The PDK used here is IHP SG13G2 with a modified .lib file: the timing, capacitance and power values were changed, while the .lef, .gds and wire RC files are unchanged. All results below are for the modified .lib, and differ from what the original PDK gives.

<file path="config.mk">
export PLATFORM = ihp-sg13g2
export DESIGN_NAME = vit_stream_adapter
export DESIGN_NICKNAME = d
export VERILOG_FILES = /design/src/rtl/vit_stream_pkg.sv /design/src/rtl/vit_sym_fifo.sv /design/src/rtl/vit_stream_adapter.sv
export SDC_FILE = /design/constraint.sdc
export NUM_CORES = 1
export LEC_CHECK = 0
export BUFFER_PORTS_ARGS = -buffer_cell sg13g2_buf_1
export CORE_UTILIZATION = 45
export DETAILED_ROUTE_END_ITERATION = 6
export LIB_FILES = /design/modified/sg13g2_stdcell_typ_1p20V_25C.lib
export PLACE_DENSITY = 0.64
export SLEW_MARGIN = 20
export SYNTH_ARGS = -nofsm -noshare
export SYNTH_HDL_FRONTEND = slang
export SYNTH_SLANG_ARGS = --single-unit
export TNS_END_PERCENT = 5
</file>
<file path="constraint.sdc">
create_clock -name clk -period 0.8 [get_ports clk]
set_input_delay 0.08 -clock clk [delete_from_list [all_inputs] [get_ports clk]]
set_output_delay 0.08 -clock clk [all_outputs]
set_load 0.01 [all_outputs]
</file>
<file path="src/rtl/vit_stream_pkg.sv">
// Shared types and width defaults for the soft-symbol / decoded-bit stream adapter.
package vit_stream_pkg;

  localparam int SOFT_W_DEF  = 8;
  localparam int DEPTH_DEF   = 16;
  localparam int OUT_W_DEF   = 16;
  localparam int STATE_W_DEF = 6;

  typedef enum logic {
    PACK = 1'b0,
    HOLD = 1'b1
  } pack_state_e;

endpackage

</file>
<file path="src/rtl/vit_sym_fifo.sv">
// Soft-symbol FIFO: power-of-two depth, explicit occupancy count, registered read data.
module vit_sym_fifo #(
  parameter int W     = 8,
  parameter int DEPTH = 16
) (
  input  logic                       clk,
  input  logic                       srst,
  input  logic                       push,
  input  logic                       pop,
  input  logic [W-1:0]               wr_data,
  output logic [W-1:0]               rd_data,
  output logic                       full,
  output logic                       empty,
  output logic [$clog2(DEPTH+1)-1:0] count
);

  localparam int AW = $clog2(DEPTH);
  localparam int CW = $clog2(DEPTH+1);

  logic [W-1:0]  mem [DEPTH];
  logic [AW-1:0] wr_ptr_reg, rd_ptr_reg;
  logic [CW-1:0] count_reg;
  logic [W-1:0]  rd_data_reg;
  logic          do_push, do_pop;

  assign full    = (count_reg == CW'(DEPTH));
  assign empty   = (count_reg == '0);
  assign do_pop  = pop && !empty;
  // A full FIFO still takes a write when a slot is freed in the same cycle.
  assign do_push = push && (!full || do_pop);

  always_ff @(posedge clk) begin
    if (do_push) mem[wr_ptr_reg] <= wr_data;
  end

  always_ff @(posedge clk) begin
    if (srst) begin
      wr_ptr_reg  <= '0;
      rd_ptr_reg  <= '0;
      count_reg   <= '0;
      rd_data_reg <= '0;
    end else begin
      if (do_push) wr_ptr_reg <= wr_ptr_reg + 1'b1;
      if (do_pop) begin
        rd_ptr_reg  <= rd_ptr_reg + 1'b1;
        rd_data_reg <= mem[rd_ptr_reg];
      end
      case ({do_push, do_pop})
        2'b10:   count_reg <= count_reg + 1'b1;
        2'b01:   count_reg <= count_reg - 1'b1;
        default: count_reg <= count_reg;
      endcase
    end
  end

  assign rd_data = rd_data_reg;
  assign count   = count_reg;

endmodule

</file>
<file path="src/rtl/vit_stream_adapter.sv">
// Host-to-decoder symbol feeder plus decoded-bit word packer.
// Statistics (sym_count, in_ovf, out_ovf) exist only with VIT_STREAM_ADAPTER_STATS_EN defined.
module vit_stream_adapter
  import vit_stream_pkg::*;
#(
  parameter int SOFT_W    = SOFT_W_DEF,
  parameter int DEPTH     = DEPTH_DEF,
  parameter int OUT_W     = OUT_W_DEF,
  parameter int STATE_W   = STATE_W_DEF,
  parameter int EDGE_MODE = 1
) (
  input  logic                       clk,
  input  logic                       sys_rst,
  input  logic                       host_valid,
  input  logic signed [SOFT_W-1:0]   host_soft,
  input  logic                       flush,
  input  logic                       dec_ready_in,
  output logic signed [SOFT_W-1:0]   dec_soft,
  output logic                       dec_valid_in,
  input  logic                       dec_valid_out,
  input  logic                       dec_bit,
  input  logic [STATE_W-1:0]         dec_last_state,
  output logic                       out_valid,
  output logic [OUT_W-1:0]           out_word,
  output logic [$clog2(OUT_W+1)-1:0] out_count,
  output logic [STATE_W-1:0]         out_state,
  input  logic                       out_ack,
  output logic                       in_ovf,
  output logic                       out_ovf,
  output logic [31:0]                sym_count,
  output logic [$clog2(DEPTH+1)-1:0] fill
);

  localparam int IDXW = $clog2(OUT_W);
  localparam int CNTW = $clog2(OUT_W+1);

  logic host_valid_prev_reg;
  logic push, pop;
  logic fifo_full, fifo_empty;
  logic dec_valid_in_reg;

  assign push = (EDGE_MODE != 0) ? (host_valid && !host_valid_prev_reg) : host_valid;
  // Blocking the pop while a strobe is out guarantees an idle cycle between strobes.
  assign pop  = !fifo_empty && dec_ready_in && !dec_valid_in_reg;

  vit_sym_fifo #(.W(SOFT_W), .DEPTH(DEPTH)) u_fifo (
    .clk     (clk),
    .srst    (sys_rst),
    .push    (push),
    .pop     (pop),
    .wr_data (host_soft),
    .rd_data (dec_soft),
    .full    (fifo_full),
    .empty   (fifo_empty),
    .count   (fill)
  );

  always_ff @(posedge clk) begin
    if (sys_rst) begin
      host_valid_prev_reg <= 1'b0;
      dec_valid_in_reg    <= 1'b0;
    end else begin
      host_valid_prev_reg <= host_valid;
      dec_valid_in_reg    <= pop;
    end
  end

  assign dec_valid_in = dec_valid_in_reg;

  pack_state_e       state_reg;
  logic [IDXW-1:0]   idx_reg;
  logic [OUT_W-1:0]  out_word_reg;
  logic [CNTW-1:0]   out_count_reg;
  logic [STATE_W-1:0] out_state_reg;
  logic              out_valid_reg;
  logic [OUT_W-1:0]  bit_sel;

  for (genvar gi = 0; gi < OUT_W; gi++) begin : g_bit_sel
    assign bit_sel[gi] = (idx_reg == IDXW'(gi));
  end

  always_ff @(posedge clk) begin
    if (sys_rst) begin
      state_reg     <= PACK;
      idx_reg       <= '0;
      out_word_reg  <= '0;
      out_count_reg <= '0;
      out_state_reg <= '0;
      out_valid_reg <= 1'b0;
    end else begin
      case (state_reg)
        PACK: begin
          if (dec_valid_out) begin
            out_word_reg  <= out_word_reg | (bit_sel & {OUT_W{dec_bit}});
            out_state_reg <= dec_last_state;
          end
          if (dec_valid_out && idx_reg == IDXW'(OUT_W-1)) begin
            out_count_reg <= CNTW'(OUT_W);
            idx_reg       <= '0;
            out_valid_reg <= 1'b1;
            state_reg     <= HOLD;
          end else if (flush && (dec_valid_out || idx_reg != '0)) begin
            // A bit arriving with the flush belongs to the flushed word.
            out_count_reg <= CNTW'(idx_reg) + CNTW'(dec_valid_out);
            idx_reg       <= '0;
            out_valid_reg <= 1'b1;
            state_reg     <= HOLD;
          end else if (dec_valid_out) begin
            idx_reg <= idx_reg + 1'b1;
          end
        end
        HOLD: begin
          if (out_ack) begin
            out_word_reg  <= '0;
            out_count_reg <= '0;
            out_valid_reg <= 1'b0;
            state_reg     <= PACK;
          end
        end
        default: state_reg <= PACK;
      endcase
    end
  end

  assign out_valid = out_valid_reg;
  assign out_word  = out_word_reg;
  assign out_count = out_count_reg;
  assign out_state = out_state_reg;

`ifdef VIT_STREAM_ADAPTER_STATS_EN
  logic [31:0] sym_count_reg;
  logic        in_ovf_reg, out_ovf_reg;
  logic        in_drop, bit_drop;

  assign in_drop  = push && fifo_full && !pop;
  assign bit_drop = (state_reg == HOLD) && dec_valid_out;

  always_ff @(posedge clk) begin
    if (sys_rst) begin
      sym_count_reg <= '0;
      in_ovf_reg    <= 1'b0;
      out_ovf_reg   <= 1'b0;
    end else begin
      if (pop)      sym_count_reg <= sym_count_reg + 32'd1;
      if (in_drop)  in_ovf_reg    <= 1'b1;
      if (bit_drop) out_ovf_reg   <= 1'b1;
    end
  end

  assign sym_count = sym_count_reg;
  assign in_ovf    = in_ovf_reg;
  assign out_ovf   = out_ovf_reg;
`else
  assign sym_count = '0;
  assign in_ovf    = 1'b0;
  assign out_ovf   = 1'b0;
`endif

endmodule

</file>
<file path="ihp-sg13g2_excerpts/config.mk">
# From ihp-sg13g2/config.mk (excerpt)
# A value set with ?= is a default, which the design's own settings replace.
export DONT_USE_CELLS += \
sg13g2_lgcp_1 \
sg13g2_sighold \
sg13g2_slgcp_1 \
sg13g2_dfrbp_2
export MIN_ROUTING_LAYER    ?= Metal2
export MAX_ROUTING_LAYER    ?= Metal5
</file>
<file path="ihp-sg13g2_excerpts/tech.lef">
# From ihp-sg13g2/lef/sg13g2_tech.lef (excerpt)
LAYER Metal2
  TYPE ROUTING ;
  DIRECTION VERTICAL ;
  PITCH 0.48 ;
  WIDTH 0.20 ;
END Metal2
LAYER Metal3
  TYPE ROUTING ;
  DIRECTION HORIZONTAL ;
  PITCH 0.42 ;
  WIDTH 0.20 ;
END Metal3
LAYER Metal4
  TYPE ROUTING ;
  DIRECTION VERTICAL ;
  PITCH 0.48 ;
  WIDTH 0.20 ;
END Metal4
LAYER Metal5
  TYPE ROUTING ;
  DIRECTION HORIZONTAL ;
  PITCH 0.42 ;
  WIDTH 0.20 ;
END Metal5
# From ihp-sg13g2/lef/sg13g2_stdcell.lef (excerpt)
SITE CoreSite
  CLASS CORE ;
  SIZE 0.48 BY 3.78 ;
END CoreSite
</file>
<file path="ihp-sg13g2_excerpts/setRC.tcl">
# From ihp-sg13g2/setRC.tcl (excerpt)
# kohm/um and pF/um, for estimates until the routed wires are extracted.
set_layer_rc -layer Metal2 -resistance 2.53519E-03 -capacitance 1.69121E-04
set_layer_rc -layer Metal3 -resistance 1.54329E-03 -capacitance 1.82832E-04
set_layer_rc -layer Metal4 -resistance 6.31424E-04 -capacitance 1.66454E-04
set_layer_rc -layer Metal5 -resistance 6.84051E-04 -capacitance 8.57431E-05
set_wire_rc -signal -resistance 2.07259E-03 -capacitance 1.73072E-04
set_wire_rc -clock -resistance 2.48603E-03 -capacitance 1.44812E-04
</file>
<file path="ihp-sg13g2_excerpts/modified/cells.lib">
/* modified .lib: these are not the original PDK's values */
/* Excerpt of the modified library that the flow read. Cells: for some kinds of gate, the type with
   the most instances after synthesis (run 1). It also covers part of the worst setup path after
   synthesis (run 1). Some of that path's arcs have their delay table, with only the index points
   near the path's slews and loads. Of an arc's conditions, only those that set its delay on the
   path are kept. The other tables are samples, cut to their first index points. Everything else is
   left out. */
/* /design/modified/sg13g2_stdcell_typ_1p20V_25C.lib (modified) */
library (sg13g2_stdcell_typ_1p20V_25C) {
  delay_model : table_lookup;
  capacitive_load_unit (1,pf);
  leakage_power_unit : "1pW";
  time_unit : "1ns";
  voltage_unit : "1V";
  input_threshold_pct_fall : 50;
  input_threshold_pct_rise : 50;
  nom_voltage : 1.2;
  output_threshold_pct_fall : 50;
  output_threshold_pct_rise : 50;
  slew_lower_threshold_pct_fall : 20;
  slew_lower_threshold_pct_rise : 20;
  slew_upper_threshold_pct_fall : 80;
  slew_upper_threshold_pct_rise : 80;
  power_lut_template (POWER_7x7ds1) {
    variable_1 : input_transition_time;
    variable_2 : total_output_net_capacitance;
  }
  lu_table_template (TIMING_DELAY_7x7ds1) {
    variable_1 : input_net_transition;
    variable_2 : total_output_net_capacitance;
  }
  power_lut_template (passive_POWER_7x1ds1) {
    variable_1 : input_transition_time;
  }
  cell (sg13g2_a21oi_1) {
    area : 9.072;
    cell_leakage_power : 168.281;
    pin (Y) {
      direction : "output";
      function : "!((A1*A2)+B1)";
      timing () {
        related_pin : "A1";
        timing_sense : negative_unate;
        timing_type : combinational;
        cell_rise (TIMING_DELAY_7x7ds1) {
          index_1 ("0.0186, 0.0966");
          index_2 ("0.001, 0.0234, 0.039");
          values ( \
            "0.0333062, 0.126879, 0.190803", \
            "0.0515799, 0.149925, 0.214149" \
          );
        }
      }
    }
    pin (A1) {
      direction : "input";
      capacitance : 0.00210974;
    }
    pin (A2) {
      direction : "input";
      capacitance : 0.00213464;
    }
    pin (B1) {
      direction : "input";
      capacitance : 0.0020148;
    }
  }
  cell (sg13g2_and2_1) {
    area : 9.072;
    cell_leakage_power : 377.051;
    pin (X) {
      direction : "output";
      function : "(A*B)";
    }
    pin (A) {
      direction : "input";
      capacitance : 0.00213575;
    }
    pin (B) {
      direction : "input";
      capacitance : 0.00213034;
    }
  }
  cell (sg13g2_and3_1) {
    area : 12.7008;
    pin (X) {
      direction : "output";
      function : "(A*B*C)";
      timing () {
        related_pin : "B";
        timing_sense : positive_unate;
        timing_type : combinational;
        cell_rise (TIMING_DELAY_7x7ds1) {
          index_1 ("0.0966, 0.174");
          index_2 ("0.001, 0.0234");
          values ( \
            "0.109016, 0.173014", \
            "0.128147, 0.193544" \
          );
        }
      }
    }
    pin (A) {
      direction : "input";
      capacitance : 0.00213;
    }
    pin (B) {
      direction : "input";
      capacitance : 0.0021121;
    }
    pin (C) {
      direction : "input";
      capacitance : 0.00211888;
    }
  }
  cell (sg13g2_buf_1) {
    area : 7.2576;
    cell_leakage_power : 183.126;
    pin (X) {
      direction : "output";
      function : "A";
      internal_power () {
        related_pin : "A";
        rise_power (POWER_7x7ds1) {
          index_1 ("0.0186, 0.0966");
          index_2 ("0.001, 0.0234");
          values ( \
            "0.00371437, 0.00398087", \
            "0.00353798, 0.00375642" \
          );
        }
      }
    }
    pin (A) {
      direction : "input";
      capacitance : 0.00183335;
    }
  }
  cell (sg13g2_buf_2) {
    area : 9.072;
    pin (X) {
      direction : "output";
      function : "A";
      timing () {
        related_pin : "A";
        timing_sense : positive_unate;
        timing_type : combinational;
        cell_rise (TIMING_DELAY_7x7ds1) {
          index_1 ("0.0186, 0.0966, 0.174");
          index_2 ("0.001, 0.0468");
          values ( \
            "0.0448546, 0.100962", \
            "0.0748067, 0.131778", \
            "0.0941864, 0.152343" \
          );
        }
      }
    }
    pin (A) {
      direction : "input";
      capacitance : 0.0021216;
    }
  }
  cell (sg13g2_dfrbpq_1) {
    area : 48.9888;
    cell_leakage_power : 1174.19;
    pin (Q) {
      direction : "output";
      function : "IQ";
      timing () {
        related_pin : "CLK";
        timing_sense : non_unate;
        timing_type : rising_edge;
        cell_fall (TIMING_DELAY_7x7ds1) {
          index_1 ("0.0186, 0.0966");
          index_2 ("0.001, 0.0234");
          values ( \
            "0.0956567, 0.129653", \
            "0.118974, 0.153049" \
          );
        }
      }
    }
    pin (CLK) {
      direction : "input";
      capacitance : 0.00238192;
      internal_power () {
        rise_power (passive_POWER_7x1ds1) {
          index_1 ("0.0186, 0.0966");
          values ( \
            "0.0108259, 0.0104473" \
          );
        }
      }
    }
    pin (D) {
      direction : "input";
      capacitance : 0.00122087;
    }
    pin (RESET_B) {
      direction : "input";
      capacitance : 0.00437453;
    }
    ff (IQ,IQN) {
      clear : "RESET_B'";
      clocked_on : "CLK";
      next_state : "D";
    }
  }
  cell (sg13g2_inv_1) {
    area : 5.4432;
    cell_leakage_power : 119.706;
    pin (Y) {
      direction : "output";
      function : "!(A)";
      timing () {
        related_pin : "A";
        timing_sense : negative_unate;
        timing_type : combinational;
        cell_rise (TIMING_DELAY_7x7ds1) {
          index_1 ("0.0186, 0.0966");
          index_2 ("0.001, 0.0234, 0.039");
          values ( \
            "0.0185082, 0.0764072, 0.115323", \
            "0.0358501, 0.114641, 0.155108" \
          );
        }
      }
    }
    pin (A) {
      direction : "input";
      capacitance : 0.00215059;
    }
  }
  cell (sg13g2_mux2_1) {
    area : 18.144;
    cell_leakage_power : 623.238;
    pin (X) {
      direction : "output";
      function : "(!S*A0)+(S*A1)";
      timing () {
        related_pin : "S";
        timing_sense : negative_unate;
        timing_type : combinational;
        when : "(A0 * !A1)";
        cell_fall (TIMING_DELAY_7x7ds1) {
          index_1 ("0.0186, 0.0966");
          index_2 ("0.001, 0.0234, 0.039");
          values ( \
            "0.0845503, 0.124857, 0.146895", \
            "0.104915, 0.145178, 0.16729" \
          );
        }
      }
      internal_power () {
        related_pin : "S";
        rise_power (POWER_7x7ds1) {
          index_1 ("0.0186, 0.0966");
          index_2 ("0.001, 0.0234, 0.039");
          values ( \
            "0.00653527, 0.00680931, 0.00682911", \
            "0.00646951, 0.00672965, 0.00677169" \
          );
        }
      }
    }
    pin (A0) {
      direction : "input";
      capacitance : 0.00197419;
    }
    pin (A1) {
      direction : "input";
      capacitance : 0.00204807;
    }
    pin (S) {
      direction : "input";
      capacitance : 0.00358572;
    }
  }
  cell (sg13g2_nand2_1) {
    area : 7.2576;
    cell_leakage_power : 182.803;
    pin (Y) {
      direction : "output";
      function : "!(A*B)";
      timing () {
        related_pin : "B";
        timing_sense : negative_unate;
        timing_type : combinational;
        cell_rise (TIMING_DELAY_7x7ds1) {
          index_1 ("0.0186, 0.0966");
          index_2 ("0.001, 0.0234");
          values ( \
            "0.0161523, 0.0550446", \
            "0.0318643, 0.0814185" \
          );
        }
      }
    }
    pin (A) {
      direction : "input";
      capacitance : 0.00222217;
    }
    pin (B) {
      direction : "input";
      capacitance : 0.00229315;
    }
  }
  cell (sg13g2_nor2_1) {
    area : 7.2576;
    cell_leakage_power : 126.044;
    pin (Y) {
      direction : "output";
      function : "!(A+B)";
    }
    pin (A) {
      direction : "input";
      capacitance : 0.00304068;
    }
    pin (B) {
      direction : "input";
      capacitance : 0.00291906;
    }
  }
  cell (sg13g2_nor4_2) {
    area : 21.7728;
    pin (Y) {
      direction : "output";
      function : "!(A+B+C+D)";
      timing () {
        related_pin : "A";
        timing_sense : negative_unate;
        timing_type : combinational;
        cell_rise (TIMING_DELAY_7x7ds1) {
          index_1 ("0.0186, 0.0966");
          index_2 ("0.001, 0.0468");
          values ( \
            "0.0900752, 0.312752", \
            "0.110695, 0.333817" \
          );
        }
      }
    }
    pin (A) {
      direction : "input";
      capacitance : 0.00575888;
    }
    pin (B) {
      direction : "input";
      capacitance : 0.00571716;
    }
    pin (C) {
      direction : "input";
      capacitance : 0.00567206;
    }
    pin (D) {
      direction : "input";
      capacitance : 0.00553397;
    }
  }
  cell (sg13g2_o21ai_1) {
    area : 9.072;
    cell_leakage_power : 290.006;
    pin (Y) {
      direction : "output";
      function : "!((A1+A2)*B1)";
      timing () {
        related_pin : "A1";
        timing_sense : negative_unate;
        timing_type : combinational;
        cell_rise (TIMING_DELAY_7x7ds1) {
          index_1 ("0.0186, 0.0966, 0.174");
          index_2 ("0.001, 0.0234");
          values ( \
            "0.046789, 0.156539", \
            "0.0667438, 0.179222", \
            "0.0797188, 0.198635" \
          );
        }
      }
    }
    pin (A1) {
      direction : "input";
      capacitance : 0.0030344;
    }
    pin (A2) {
      direction : "input";
      capacitance : 0.00300654;
    }
    pin (B1) {
      direction : "input";
      capacitance : 0.00288867;
    }
  }
  cell (sg13g2_or4_1) {
    area : 14.5152;
    cell_leakage_power : 162.583;
    pin (X) {
      direction : "output";
      function : "(A+B+C+D)";
      timing () {
        related_pin : "A";
        timing_sense : positive_unate;
        timing_type : combinational;
        cell_rise (TIMING_DELAY_7x7ds1) {
          index_1 ("0.0186, 0.0966");
          index_2 ("0.001, 0.0234");
          values ( \
            "0.0466095, 0.0946618", \
            "0.0763347, 0.124281" \
          );
        }
      }
    }
    pin (A) {
      direction : "input";
      capacitance : 0.00230319;
    }
    pin (B) {
      direction : "input";
      capacitance : 0.00222246;
    }
    pin (C) {
      direction : "input";
      capacitance : 0.00219331;
    }
    pin (D) {
      direction : "input";
      capacitance : 0.00212024;
    }
  }
  cell (sg13g2_tiehi) {
    area : 7.2576;
    cell_leakage_power : 72.5826;
    pin (L_HI) {
      direction : "output";
      function : "1";
    }
  }
  cell (sg13g2_xor2_1) {
    area : 14.5152;
    cell_leakage_power : 486.069;
    pin (X) {
      direction : "output";
      function : "(A^B)";
      timing () {
        related_pin : "A";
        timing_sense : non_unate;
        timing_type : combinational;
        cell_rise (TIMING_DELAY_7x7ds1) {
          index_1 ("0.0186, 0.0966");
          index_2 ("0.001, 0.0234, 0.039");
          values ( \
            "0.0416956, 0.135374, 0.199533", \
            "0.0620111, 0.158875, 0.223243" \
          );
        }
      }
    }
    pin (A) {
      direction : "input";
      capacitance : 0.0042515;
    }
    pin (B) {
      direction : "input";
      capacitance : 0.00380035;
    }
  }
}
</file>
# results with the modified .lib
Word level (Yosys, flattened, before mapping)
Memory sizes are Yosys's and may differ from the RTL's. A register that Yosys moved wholly into a read port is not among the register bits.
Index checks and enable logic that the tools add are counted.
{ "op_classes": {"add_sub_neg": 6, "n_reduce_logical": 22, "n_bitwise": 3, "eq_ne": 21, "n_mux": 21} }
{ "ops": {"columns": ["cell", "n"], "rows": [
  ["4-bit equality test, second input constant", 8],
  ["16-bit 2-to-1 mux", 2],
  ["16-bit one-hot mux with 2 select lines", 1],
  ["5-bit one-hot mux with 2 select lines", 2],
  ["16-bit AND", 1],
  ["4-bit by 3-bit equality test with 1-bit output, second input constant", 4],
  ["16-bit OR", 1],
  ["5-bit 2-to-1 mux", 3],
  ["4-bit by 1-bit adder with 4-bit output, second input constant", 3],
  ["4-bit 2-to-1 mux", 3],
  ["4-bit by 2-bit equality test with 1-bit output, second input constant", 2],
  ["1-bit 2-to-1 mux", 8],
  ["2-bit AND reduction", 4],
  ["1-bit logical AND", 7],
  ["4-bit by 1-bit adder with 5-bit output", 1],
  ["5-bit by 1-bit adder with 5-bit output, second input constant", 1],
  ["5-bit equality test, second input constant", 1],
  ["5-bit zero test", 1],
  ["5-bit by 1-bit subtractor with 5-bit output, second input constant", 1],
  ["4-bit by 1-bit equality test with 1-bit output, second input constant", 1],
  ["1-bit zero test", 4],
  ["4-bit zero test", 1],
  ["2-bit inequality test, second input constant", 2],
  ["1-bit one-hot mux with 2 select lines", 2],
  ["8 further kinds", 9]
]} }
{ "word_totals": {"n_memories": 1, "output_inout_bits": 76, "mem_bits_rw": 128, "register_bits": 48} }
{ "memory_table": {"columns": ["name", "depth", "word_bits", "rd", "rd_ports_with_merged_regs", "wr", "line", "source"], "rows": [
  ["u_fifo.mem", 16, 8, 1, 1, 1, "vit_sym_fifo.sv:20", "logic [W-1:0] mem [DEPTH];"]
]} }

Depth between registers and ports, before layout
Gate-level depths: netlist (run 1).
{ "logic_depth": {"depth_word": 9, "mapped_depth": 8, "ltp_nobuf": 5} }

Hierarchy
A second synthesis (run 1) with hierarchy kept.
{ "hier_totals": {"hier_cells": 689, "hier_area_um2": 16203.8} }
{ "modules_own_cells": {"columns": ["module", "seq_area_each_um2", "instances", "cells_each", "area_per_inst_um2"], "rows": [
  ["vit_sym_fifo", 7299.3, 1, 490, 12996.5],
  ["vit_stream_adapter", 1714.6, 1, 199, 3207.3]
]} }

Worst setup path before layout (run 1)
No wires, ideal clock.
{ "synth_timing": {"path_type": "register -> register", "start": "register u_fifo.count_reg[2], in the netlist u_fifo.count[2]", "end": "memory u_fifo.mem[12][0]", "arrival_ps": 719, "path_buffers": 3, "setup_ps": 73, "required_ps": 727, "stages_incl_launch_ff": 9, "slack_ps": 9, "cell_sequence": "dfrbpq_1 > buf_8 > nor4_2 > and3_1 > buf_2 > nor3_2 > nand2_1 > buf_8 > mux2_1"} }
{ "synth_between": {"elab_chain_len": 9} }
{ "synth_lines": {"columns": ["element", "line", "source"], "rows": [
  ["from (decl)", "vit_sym_fifo.sv:22", "logic [CW-1:0] count_reg;"],
  ["from (signal assigned)", "vit_sym_fifo.sv:49", "2'b10: count_reg <= count_reg + 1'b1;"],
  ["from (signal assigned)", "vit_sym_fifo.sv:50", "2'b01: count_reg <= count_reg - 1'b1;"],
  ["from (signal assigned)", "vit_sym_fifo.sv:51", "default: count_reg <= count_reg;"],
  ["5-bit zero test", "vit_sym_fifo.sv:27", "assign empty = (count_reg == '0);"],
  ["1-bit zero test", "vit_sym_fifo.sv:28, vit_stream_adapter.sv:44", null],
  ["1-bit logical AND (2 in series)", "vit_stream_adapter.sv:44", "assign pop = !fifo_empty && dec_ready_in && !dec_valid_in_reg;"],
  ["1-bit logical AND", "vit_sym_fifo.sv:28", "assign do_pop = pop && !empty;"],
  ["1-bit logical OR (*)", "vit_sym_fifo.sv:30", "assign do_push = push && (!full || do_pop);"],
  ["1-bit logical AND (*)", "vit_sym_fifo.sv:30", null],
  ["1-bit 2-to-1 mux (*)", "vit_sym_fifo.sv:33", "if (do_push) mem[wr_ptr_reg] <= wr_data;"],
  ["1-bit 2-to-1 mux (implied by the code) (*)", "vit_sym_fifo.sv:33", null],
  ["to (decl)", "vit_sym_fifo.sv:20", null]
]} }
Mark *: on every way between the ends. The rest lies on a longest branch, timed or not.

Worst setup path after layout (run 1)
{ "layout_timing": {"start": "input port host_valid", "end": "memory u_fifo.mem[10][2]"} }
{ "layout_between": {"elab_chain_len": 4} }
{ "layout_lines": {"columns": ["element", "line", "source"], "rows": [
  ["from (decl)", "vit_stream_adapter.sv:14", "input logic host_valid,"],
  ["1-bit logical AND", "vit_stream_adapter.sv:42", "assign push = (EDGE_MODE != 0) ? (host_valid && !host_valid_prev_reg) : host_valid;"],
  ["1-bit logical AND", "vit_sym_fifo.sv:30", null],
  ["1-bit 2-to-1 mux", "vit_sym_fifo.sv:33", null],
  ["1-bit 2-to-1 mux (implied by the code)", "vit_sym_fifo.sv:33", null]
]} }
No other way between the ends.

The excerpt's cells in the synthesized netlist (run 1)
{ "synth_cells_by_type": {"columns": ["lib_cell", "n", "area_um2"], "rows": [
  ["dfrbpq_1", 184, 9013.9],
  ["mux2_1", 128, 2322.4],
  ["buf_1", 74, 537.1],
  ["a21oi_1", 42, 381.0],
  ["nand2_1", 36, 261.3],
  ["nor2_1", 32, 232.2],
  ["inv_1", 13, 70.8],
  ["o21ai_1", 9, 81.6],
  ["xor2_1", 8, 116.1],
  ["buf_2", 8, 72.6],
  ["and2_1", 6, 54.4],
  ["and3_1", 5, 63.5],
  ["or4_1", 4, 58.1],
  ["nor4_2", 2, 43.5],
  ["tiehi", 1, 7.3],
  ["types not in the excerpt (21)", 133, 2754.1],
  ["total", 685, 16070.0]
]} }

Slew, load and delay along the worst setup path after synthesis (run 1)
No wires, ideal clock.
{ "synth_launch": {"path_type": "register -> register", "launch_clk_at_ns": 0.0000} }
{ "synth_path_arcs": {"columns": ["lib_cell", "pins", "edges", "in_slew_ns", "load_pF", "cell_delay_ns"], "rows": [
  ["dfrbpq_1", "CLK -> Q", "rise -> fall", 0.0000, 0.0168, 0.1141],
  ["buf_8", "A -> X", "fall -> fall", 0.0371, 0.0204, 0.0630],
  ["nor4_2", "A -> Y", "fall -> rise", 0.0191, 0.0130, 0.1485],
  ["and3_1", "B -> X", "rise -> rise", 0.1376, 0.0022, 0.1225],
  ["buf_2", "A -> X", "rise -> rise", 0.0262, 0.0176, 0.0682],
  ["nor3_2", "C -> Y", "rise -> fall", 0.0380, 0.0088, 0.0302],
  ["nand2_1", "B -> Y", "fall -> rise", 0.0306, 0.0070, 0.0295],
  ["buf_8", "A -> X", "rise -> rise", 0.0268, 0.0290, 0.0566],
  ["mux2_1", "S -> X", "rise -> fall", 0.0226, 0.0012, 0.0860]
]} }
{ "synth_path_end": {"arrival_ns": 0.7186, "required_ns": 0.7272, "slack_ns": 0.0086} }

# results with the modified .lib
==> results of run 1 <==
## final timing paths
kind / from / to / slack (ns)
min: host_soft[4] / u_fifo.mem[8][4] / 0.02
min reg2reg: out_word[8] / out_word[8] / 0.17
max: host_valid / u_fifo.mem[10][2] / 0.04
max reg2reg: idx_reg[1] / out_valid / 0.04
## final cells by class
class                           count  area, sq um
Multi-Input combinational cell    385         5970
Inverter                           13         70.8
Sequential cell                   184         9020
Timing Repair Buffer              161         1430
Tie cell                          218         1580
Clock buffer                       49         1500
Clock inverter                      8         43.5
Fill cell                        1815        15300
## worst max-delay path, stage by stage
cell	delay [ns]
buf_1	0.04
dlygate4sd3_1	0.28
buf_1	0.06
nand2b_1	0.06
nor3_1	0.12
buf_1	0.11
nand2_2	0.10
mux2_1	0.10
## cells by family after synthesis
group	count (synthesis)	synth area share, %
AO/OA/AOI/OAI	64	3.86
XOR/XNOR	13	1.17
buffers and inverters	114	6.97
flip-flops	184	56.1
multiplexers	168	23.9
other	2	0.0903
AND/OR/NAND/NOR	140	7.88
## repair_timing
action                                  CTS  global route
pin swaps                                 1             3
endpoints found under the setup margin   20           137
hold buffers                             13             1
gates resized for setup                   1            29
endpoints found under the hold margin    18             3
gates cloned                              0             0
## Yosys cell counts, types with 9 or more instances
| library cell | instances |
|---|---|
| buf_1 | 74 |
| mux2_1 | 128 |
| inv_1 | 13 |
| o21ai_1 | 9 |
| nor2_1 | 32 |
| mux4_1 | 40 |
| nand2_1 | 36 |
| a21oi_1 | 42 |
| nand2b_1 | 13 |
| nand3_1 | 9 |
| buf_8 | 18 |
| dfrbpq_1 | 184 |
## power groups by stage
stage,sequential [mW],clock [mW],combinational (mW)
2_1_floorplan,13.3,0,1.35
3_3_place_gp,13.4,0,1.72
3_5_place_dp,13.4,0,1.75
4_1_cts,13.3,6.49,1.79
5_1_grt,13.4,6.87,2.01
6_report,13.3,6.38,1.80
## metal layers
layer   GRT usage (%)  wire length [um]  part of all wire (%)  up-vias
Metal5              0                 0                     0        -
Metal4              0               403                   1.5        0
Metal3           12.1             12500                    48       58
Metal2           16.3             13200                    51     2384
Metal1              -                 -                     -     3006
## metrics by stage
stage | utilization, % | area (sq um) | setup slack (ns) | TNS, ns | power [mW]
floorplan | - | 17600 | 0.00863 | 0 | 14.7
global placement | 50.6 | 17700 | -0.0430 | -0.447 | 15.1
detailed placement | 50.6 | 17700 | -0.0279 | -0.196 | 15.1
CTS | 55.7 | 19500 | 0.00135 | 0 | 21.6
global route | 56.2 | 19600 | -0.0512 | -0.401 | 22.2
finish | 56.2 | 19600 | 0.0395 | 0 | 21.5
==> out/results.ini, run 1 <==
[outcome]
status=finished with violations
failed_checks=max-fanout violations

[power_and_ir_drop]
swShare_pct=16.9
pwr-share-seq_pct=62.0
power_frac_clock_pct=29.7
powerDensity_nw_per_um2=1100
ir_drop_uv=18200
power_switching_mw=3.63
comb_power_share_pct=8.4
internal_power_mw=17.9
p_leak_nw=1550

[logic_synthesis]
synth.area.top_cells=dfrbpq_1 (56%), mux2_1 (14%), mux4_1 (9.5%), buf_1 (3.3%), buf_8 (2.6%)
ys_warn_count=1
avgSynthCellArea_sq_um=23.5
ys_seq_area_share_pct=56.1
synth.top_cell.area_share_pct=56.1
synth_largest_area_cell=dfrbpq_1
synth-seq-cells=184
synth_top_flop_cell=dfrbpq_1
syn_inst=685
post_synth_num_cell_types=36
syn-cell-area_sq_um=16100

[placement]
gp_congestion=0.547
place_inst=947
hpwl_um=20200
port_buffers=63

[cells_and_area]
antenna_cells=0
mostFrequentLayoutCells=tiehi (184), dfrbpq_1 (181), mux2_1 (128), buf_1 (123)
final_common_cell=tiehi
final_nets=1034
largest_reg_flops=128
drive_above_1_share_pct=9.63
instances_no_fill=1018
syn2layout_area_growth_pct=22.1

[global_routing]
grt_usage_pct=6.98
grt_pass1_vias=6029
grt_max_degree=17
grt_pass1_wl_um=40800
grt_overflow=0
antenna_found_initial=0

[timing]
finalHoldViolCount=0
period_needed_ns=0.761
drv_fanout=1
fmax_mhz=1310
worst_pin_slew_ns=0.236
worst_hold_slack_ns=0.0242
drv_slew=0
fin_crit_sh_pct=95.1
skew_ns=0.00318
finalSetupViolCount=0
rsz0062_at_grt=true
relSlewSlack_pct=90.6

[setup_path]
crit_arrival_ns=0.95
crit_fanout=8
start_kind=input pin
path_class=in -> reg
endpoint_kind=register
r2r_cells=5
required_ns=0.99

[floorplanning]
die_h_um=224
row_count=49
coreArea_sq_um=34900
start_util_pct=46.0
io_pins=98
die_w_um=224
die_area_sq_um=50200
nWellTaps=0

[route]
wirelength_um=26100
drc_errors=0
dr_total_vias=5448
vias_per_cell=5.35
wl_per_cell_um=25.6
first_iter_violations=152
drtPass1Iterations=4
ant_nets=0

[clock_network]
cts_max_level=5
clock_path_buffers=3
clock_sinks=184
clk_latency_ns=0.26
path_clk_slew_ns=0.02
root_buffer=buf_8
post-cts-setup-buffers=0
cts_made_buffers=49
cts_tree=built

[worst_hold_path]
whs_path_depth=2
hold_path_class=in -> reg

[run]
drv_cap=0

No activity file was read; power rests on OpenSTA's default activity.
==> run 2: changes to the inputs <==
--- a/config.mk
+++ b/config.mk
@@ -6,10 +6,13 @@
 export NUM_CORES = 1
 export LEC_CHECK = 0
 export BUFFER_PORTS_ARGS = -buffer_cell sg13g2_buf_1
+export CELL_PAD_IN_SITES_DETAIL_PLACEMENT = 0
+export CELL_PAD_IN_SITES_GLOBAL_PLACEMENT = 1
+export CORE_MARGIN = 20
 export CORE_UTILIZATION = 45
 export DETAILED_ROUTE_END_ITERATION = 6
 export LIB_FILES = /design/modified/sg13g2_stdcell_typ_1p20V_25C.lib
-export PLACE_DENSITY = 0.64
+export PLACE_DENSITY = 0.74
 export SLEW_MARGIN = 20
 export SYNTH_ARGS = -nofsm -noshare
 export SYNTH_HDL_FRONTEND = slang
# results with the modified .lib
==> run 2 against run 1 <==
Effect of this change:
- the run still ends with max-fanout violations unresolved
- clock power grew 0.8%
- register-to-register slack lost 0.02 ns
- via count grew 3.1%
- first-iteration DRC count grew 5.9%
- hold slack lost 0.014 ns
- cell count grew 0.69%
- power grew 0.62%
- critical path depth grew 1
- setup slack lost 0.023 ns
- clock skew is essentially flat
- combinational power grew 6%
- global-route usage grew 0.31 points
- largest cell class unchanged
==> out/results.ini, run 2 (synthesis gave the netlist of run 1 again) <==
[power_and_ir_drop]
power_switching_mw=3.75  ; +3.3%
internal_power_mw=17.9  ; about the same
power_frac_clock_pct=29.7  ; about the same
swShare_pct=17.3  ; +0.44 points
power_mw=21.6  ; +0.62%
ir_drop_uv=15500  ; -15%
comb_power_share_pct=8.8  ; +0.4 points
pwr-share-seq_pct=61.5  ; -0.5 points
p_leak_nw=1560  ; +0.36%
powerDensity_nw_per_um2=1100  ; +0.47%

[route]
wl_per_cell_um=27.9  ; +9.0%
wirelength_um=28600  ; +9.7%
vias_per_cell=5.48  ; +2.4%
dr_total_vias=5619  ; +3.1%
wl_metal4_um=214  ; -47%
drt-metal2-wl_um=15100  ; +14%
ant_nets=0  ; unchanged
drc_errors=0  ; unchanged
wl_metal3_um=13300  ; +6.8%
first_iter_violations=161  ; +5.9%
drtPass1Iterations=5  ; +1

[setup_path]
endpoint_kind=register
required_ns=0.99  ; about the same
path_class=in -> reg
crit_fanout=4  ; -4
start_kind=input pin
crit_arrival_ns=0.97  ; +0.02 ns

[clock_network]
clock_path_buffers=3  ; unchanged
path_clk_slew_ns=0.02  ; about the same
root_buffer=buf_8
cts_tree=built
cts_made_buffers=49  ; unchanged
cts_max_level=5  ; unchanged
clk_latency_ns=0.26  ; about the same
clock_sinks=184  ; unchanged

[outcome]
failed_checks=max-fanout violations
status=finished with violations

[timing]
finalHoldViolCount=0  ; unchanged
relSlewSlack_pct=91.4  ; +0.87 points
period_needed_ns=0.783  ; +0.0228 ns
drv_slew=0  ; unchanged
worst_pin_slew_ns=0.215  ; -0.0218 ns
skew_ns=0.00366  ; +0.000481 ns
rsz0062_at_grt=true
fin_crit_sh_pct=97.9  ; +2.9 points
finalSetupViolCount=0  ; unchanged
drv_fanout=1  ; unchanged
fmax_mhz=1280  ; -2.9%
worst_hold_slack_ns=0.0104  ; -0.0138 ns

[floorplanning]
start_util_pct=46.0  ; unchanged
die_area_sq_um=52400  ; +4.5%
nWellTaps=0  ; unchanged
die_h_um=229  ; +2.2%
row_count=49  ; unchanged
coreArea_sq_um=34900  ; unchanged
io_pins=98  ; unchanged
die_w_um=229  ; +2.2%

[cells_and_area]
mostFrequentLayoutCells=tiehi (184), dfrbpq_1 (183), mux2_1 (128), buf_1 (125)
fillers=1766  ; -2.7%
final_common_cell=tiehi
drive_above_1_share_pct=9.37  ; -0.26 points
largest_reg_flops=128  ; unchanged
antenna_cells=0  ; unchanged
syn2layout_area_growth_pct=22.3
final_nets=1041  ; +0.68%

[global_routing]
grt_max_degree=17  ; unchanged
grt_overflow=0  ; unchanged
grt_pass1_wl_um=43700  ; +7.2%
grt_usage_pct=7.29  ; +0.31 points
grt_pass1_vias=6196  ; +2.8%
antenna_found_initial=0  ; unchanged

[placement]
hpwl_um=22000  ; +9.1%
port_buffers=63  ; unchanged
gp_congestion=0.468  ; -14%

[run]
drv_cap=0  ; unchanged

[worst_hold_path]
hold_path_class=in -> reg

run 2: cell count changes in the layout (fill, tap and decap cells not counted), moves of 2 or more:
cell and delta:
buf_1 +2, buf_2 +2, buf_4 +5, buf_8 -3, dfrbpq_1 +2, dfrbpq_2 -2, nand2_1 +2, nand2_2 -2
nand2b_1 +3, nand2b_2 -3
run 2: per-stage QoR:
stage               util (%)  setup WS (ns)  instances  TNS (ns)  instance area, sq um
floorplan                  -        0.00863        901         0                 17600
global placement        50.7        -0.0339        951    -0.259                 17700
detailed placement      50.7        -0.0319        951    -0.226                 17700
CTS                     55.9        0.00161       1023         0                 19500
global route            56.2        -0.0297       1025   -0.0828                 19700
finish                  56.2         0.0166       1025         0                 19700
run 2: power by group through the flow:
stage	clock [mW]	sequential, mW	combinational, mW
floorplan	0	13.3	1.35
global placement	0	13.4	1.78
CTS	6.53	13.3	1.86
global route	6.93	13.3	2.12
finish	6.43	13.3	1.90
detailed placement	0	13.4	1.81
run 2: path summary, 6_finish.rpt:
kind,startpoint,endpoint,slack [ns],depth (start not counted)
worst max-delay path,host_valid,u_fifo.mem[3][1],0.02,9
worst min-delay path,host_soft[5],u_fifo.mem[4][5],0.01,2
worst max register to register,idx_reg[0],out_valid,0.02,5
worst min register to register,u_fifo.rd_data[6],u_fifo.rd_data[6],0.17,2
run 2: cell type report:
| type | count | area, sq um | share of cell area [%] |
|---|---|---|---|
| Timing Repair Buffer | 168 | 1480 | 7.53 |
| Clock buffer | 49 | 1500 | 7.65 |
| Clock inverter | 8 | 43.5 | 0.222 |
| Inverter | 13 | 70.8 | 0.360 |
| Sequential cell | 184 | 9020 | 45.9 |
| Tie cell | 218 | 1580 | 8.05 |
| Multi-Input combinational cell | 385 | 5950 | 30.3 |
run 2: routing by layer:
metal,share of wire [%],track usage [%],vias to the layer above
Metal3,47,12.2,50
Metal5,0,0,-
Metal2,53,17.5,2544
Metal1,-,-,3025
Metal4,0.75,0,0
run 2: worst max-delay path, cell delays in order:
cell           delay [ns]
dlygate4sd3_1        0.28
buf_1                0.05
buf_1                0.05
nand2b_1             0.08
nor3_1               0.08
buf_2                0.10
nand2b_1             0.07
buf_2                0.10
mux2_1               0.08
run 2: what timing repair did:
item | 4_1_cts | 5_1_grt
setup buffers | 0 | 4
setup endpoints to repair | 11 | 105
gates resized for setup | 2 | 25
hold buffers | 15 | 0
endpoints found under the hold margin | 25 | 0
pin swaps | 0 | 4
==> run 3: changes to the inputs <==
--- a/config.mk
+++ b/config.mk
@@ -5,6 +5,7 @@
 export SDC_FILE = /design/constraint.sdc
 export NUM_CORES = 1
 export LEC_CHECK = 0
+export ABC_AREA = 1
 export BUFFER_PORTS_ARGS = -buffer_cell sg13g2_buf_1
 export CELL_PAD_IN_SITES_DETAIL_PLACEMENT = 0
 export CELL_PAD_IN_SITES_GLOBAL_PLACEMENT = 1
@@ -12,7 +13,7 @@
 export CORE_UTILIZATION = 45
 export DETAILED_ROUTE_END_ITERATION = 6
 export LIB_FILES = /design/modified/sg13g2_stdcell_typ_1p20V_25C.lib
-export PLACE_DENSITY = 0.74
+export PLACE_DENSITY = 0.78
 export SLEW_MARGIN = 20
 export SYNTH_ARGS = -nofsm -noshare
 export SYNTH_HDL_FRONTEND = slang
# results with the modified .lib
==> run 3 against run 2 <==
Effect of this change:
- critical path depth up 2
- register-to-register slack gained 0.03 ns
- clock power grew 0.6%
- critical endpoint is now u_fifo.mem[2][4]
- sequential power rose by 5%
- combinational power up 60%
- flip-flop and latch count unchanged
- the flow still finishes with violations (max-fanout violations)
- global-route usage rose by 1.3 points
- count of clock-buffer cells in the layout stayed put
==> out/results.ini, run 3 <==
[outcome]
status=finished with violations
failed_checks=max-fanout violations

[floorplanning]
row_count=49  ; unchanged
coreArea_sq_um=35000  ; +0.25%
die_w_um=230  ; +0.24%
start_util_pct=46.1  ; +0.15 points
io_pins=98  ; unchanged
nWellTaps=0  ; unchanged
die_h_um=230  ; +0.24%
die_area_sq_um=52700  ; +0.49%

[setup_path]
critical-path-slowest-cell=dlygate4sd3_1
crit_fanout=6  ; +2
max_stage_delay_ns=0.28  ; about the same
crit_family=buffers and inverters
required_ns=0.98  ; about the same
path_class=in -> reg
start_kind=input pin
path_buf_inv=6  ; +1
crit_arrival_ns=0.96  ; about the same
crit_top_cell=nand2_2
worstPathCellList=dlygate4sd3_1 -> buf_1 -> nand2b_1 -> inv_1 -> nand2_2 -> inv_8 -> nand3_1 -> inv_2 -> nand2_2 -> buf_2 -> o21ai_1
endpoint_kind=register

[placement]
hpwl_um=26600  ; +21%
port_buffers=63  ; unchanged
gp_congestion=0.466  ; -0.41%
dp_slack_ns=-0.0430  ; -0.0111 ns
placed_area_sq_um=18300  ; +3.4%

[route]
ant_nets=0  ; unchanged
first_iter_violations=366  ; +130%
drc_errors=0  ; unchanged
vias_per_cell=5.34  ; -2.7%
drtPass1Iterations=4  ; -1
wirelength_um=34000  ; +19%
wl_per_cell_um=24.0  ; -14%
dr_total_vias=7555  ; +34%

[clock_network]
cts_tree=built
clock_path_buffers=3  ; unchanged
root_buffer=buf_8
cts_made_buffers=49  ; unchanged
clk_latency_ns=0.27  ; about the same
clock_sinks=184  ; unchanged
cts_max_level=5  ; unchanged
path_clk_slew_ns=0.02  ; about the same

[global_routing]
grt_pass1_wl_um=51900  ; +19%
grt_pass1_vias=7681  ; +24%
grt_overflow=0  ; unchanged
grt_usage_pct=8.62  ; +1.3 points
grt_max_degree=17  ; unchanged
antenna_found_initial=0  ; unchanged

[logic_synthesis]
avgSynthCellArea_sq_um=15.8  ; -33%
syn-cell-area_sq_um=16200  ; +0.59%
synth_common_cells=nand2_1 (230), dfrbpq_1 (184), o21ai_1 (168)
synth.area.top_cells=dfrbpq_1 (56%), nand2_1 (10%), o21ai_1 (9.4%), nand3_1 (3.5%), nand2b_1 (2.8%)
synth.top_cell.area_share_pct=55.8  ; -0.33 points
post_synth_num_cell_types=32  ; -11%
ys_seq_area_share_pct=55.8  ; -0.33 points
yosysMostFrequentCell=nand2_1
synth_top_flop_cell=dfrbpq_1
ys_warn_count=1  ; unchanged
synth_largest_area_cell=dfrbpq_1
syn_inst=1023  ; +49%
synth-seq-cells=184  ; unchanged

[cells_and_area]
largest_reg_flops=128  ; unchanged
final_common_cell=nand2_1
fillers=1948  ; +10%
final_nets=1432  ; +38%
mostFrequentLayoutCells=nand2_1 (230), tiehi (184), dfrbpq_1 (182), o21ai_1 (168), buf_1 (153)
design_area_sq_um=20200  ; +2.9%
antenna_cells=0  ; unchanged
drive_above_1_share_pct=9.82  ; +0.45 points
syn2layout_area_growth_pct=25.1

[timing]
fin_crit_sh_pct=97.1  ; -0.86 points
worst_hold_slack_ns=0.0190  ; +0.00851 ns
tns_ns=0  ; unchanged
setup_slack_ns=0.0235  ; +0.00686 ns
drv_fanout=1  ; unchanged
worst_pin_slew_ns=0.223  ; +0.00832 ns
skew_ns=0.00478  ; +0.00111 ns
drv_slew=0  ; unchanged
finalSetupViolCount=0  ; unchanged
fmax_mhz=1290  ; +0.88%
relSlewSlack_pct=91.1  ; -0.33 points
rsz0062_at_grt=true
finalHoldViolCount=0  ; unchanged
period_needed_ns=0.777  ; -0.00686 ns

[power_and_ir_drop]
p_leak_nw=1470  ; -5.8%
powerDensity_nw_per_um2=1160  ; +5.3%
power_mw=23.4  ; +8.3%
ir_drop_uv=18300  ; +18%

[worst_hold_path]
hold_path_class=in -> reg

[run]
drv_cap=0  ; unchanged

==> run 3: metrics by stage <==
stage,std cells,util [%]
global placement,1340,52.3
global route,1416,57.7
detailed placement,1340,52.3
finish,1416,57.7
floorplan,1239,-
CTS,1407,57.2
==> run 3: kinds of logic (layout without fill, tap and decap cells) <==
group | after synthesis | in the layout | share of synthesized area [%]
DFF | 184 | 184 | 55.8
and+or+nand+nor | 424 | 424 | 21.7
muxes | 2 | 2 | 0.224
xor gates and xnor gates | 2 | 2 | 0.180
other | 2 | 218 | 0.0898
AOI/OAI and AO/OA | 231 | 231 | 13.5
buffers and inverters | 178 | 355 | 8.56
==> run 3: worst paths after layout <==
kind                   startpoint           endpoint  slack, ns  cells after the start
max reg2reg  u_fifo.rd_ptr_reg[0]  u_fifo.rd_data[4]       0.05                     11
min reg2reg      u_fifo.mem[2][7]   u_fifo.mem[2][7]       0.17                      2
max                    host_valid   u_fifo.mem[2][4]       0.02                     11
min                  host_soft[1]   u_fifo.mem[4][1]       0.02                      3
==> run 3: power by group <==
| part | internal (mW) | switching (mW) |
|---|---|---|
| sequential | 13.6 | 0.362 |
| combinational | 0.973 | 2.07 |
| clock | 3.86 | 2.61 |
==> run 3: final cells by class <==
cell class / instances / area (sq um) / area share (%)
tie cells: 218 / 1580 / 7.83
flip-flops and latches: 184 / 9020 / 44.6
clock inverters: 8 / 43.5 / 0.215
repair buffers: 214 / 1830 / 9.03
inverters: 84 / 490 / 2.42
clock buffers: 49 / 1500 / 7.44
multi-input cells: 659 / 5750 / 28.5
==> run 3: layer usage <==
layer / track usage (%) / wire (um) / vias up / part of all wire [%]
Metal5: 0 / 37 / - / 0.11
Metal4: 0.0839 / 1070 / 5 / 3.1
Metal3: 13.8 / 15000 / 108 / 44
Metal2: 21.4 / 17900 / 3398 / 53
Metal1: - / - / 4044 / -
==> run 3: worst reg2reg max path, delay by kind of cell, from the launching register on <==
family          cells  stage delay (ns)
compound gates      3             0.18
buf+inv             4             0.26
flops               1             0.12
simple gates        4             0.12
==> run 3: what timing repair did <==
action / in CTS / in global routing
setup endpoints to repair: 3 / 76
hold buffers: 11 / 0
pin swaps: 1 / 9
endpoints found under the hold margin: 15 / 0
resized for setup: 3 / 23
setup buffers: 0 / 10
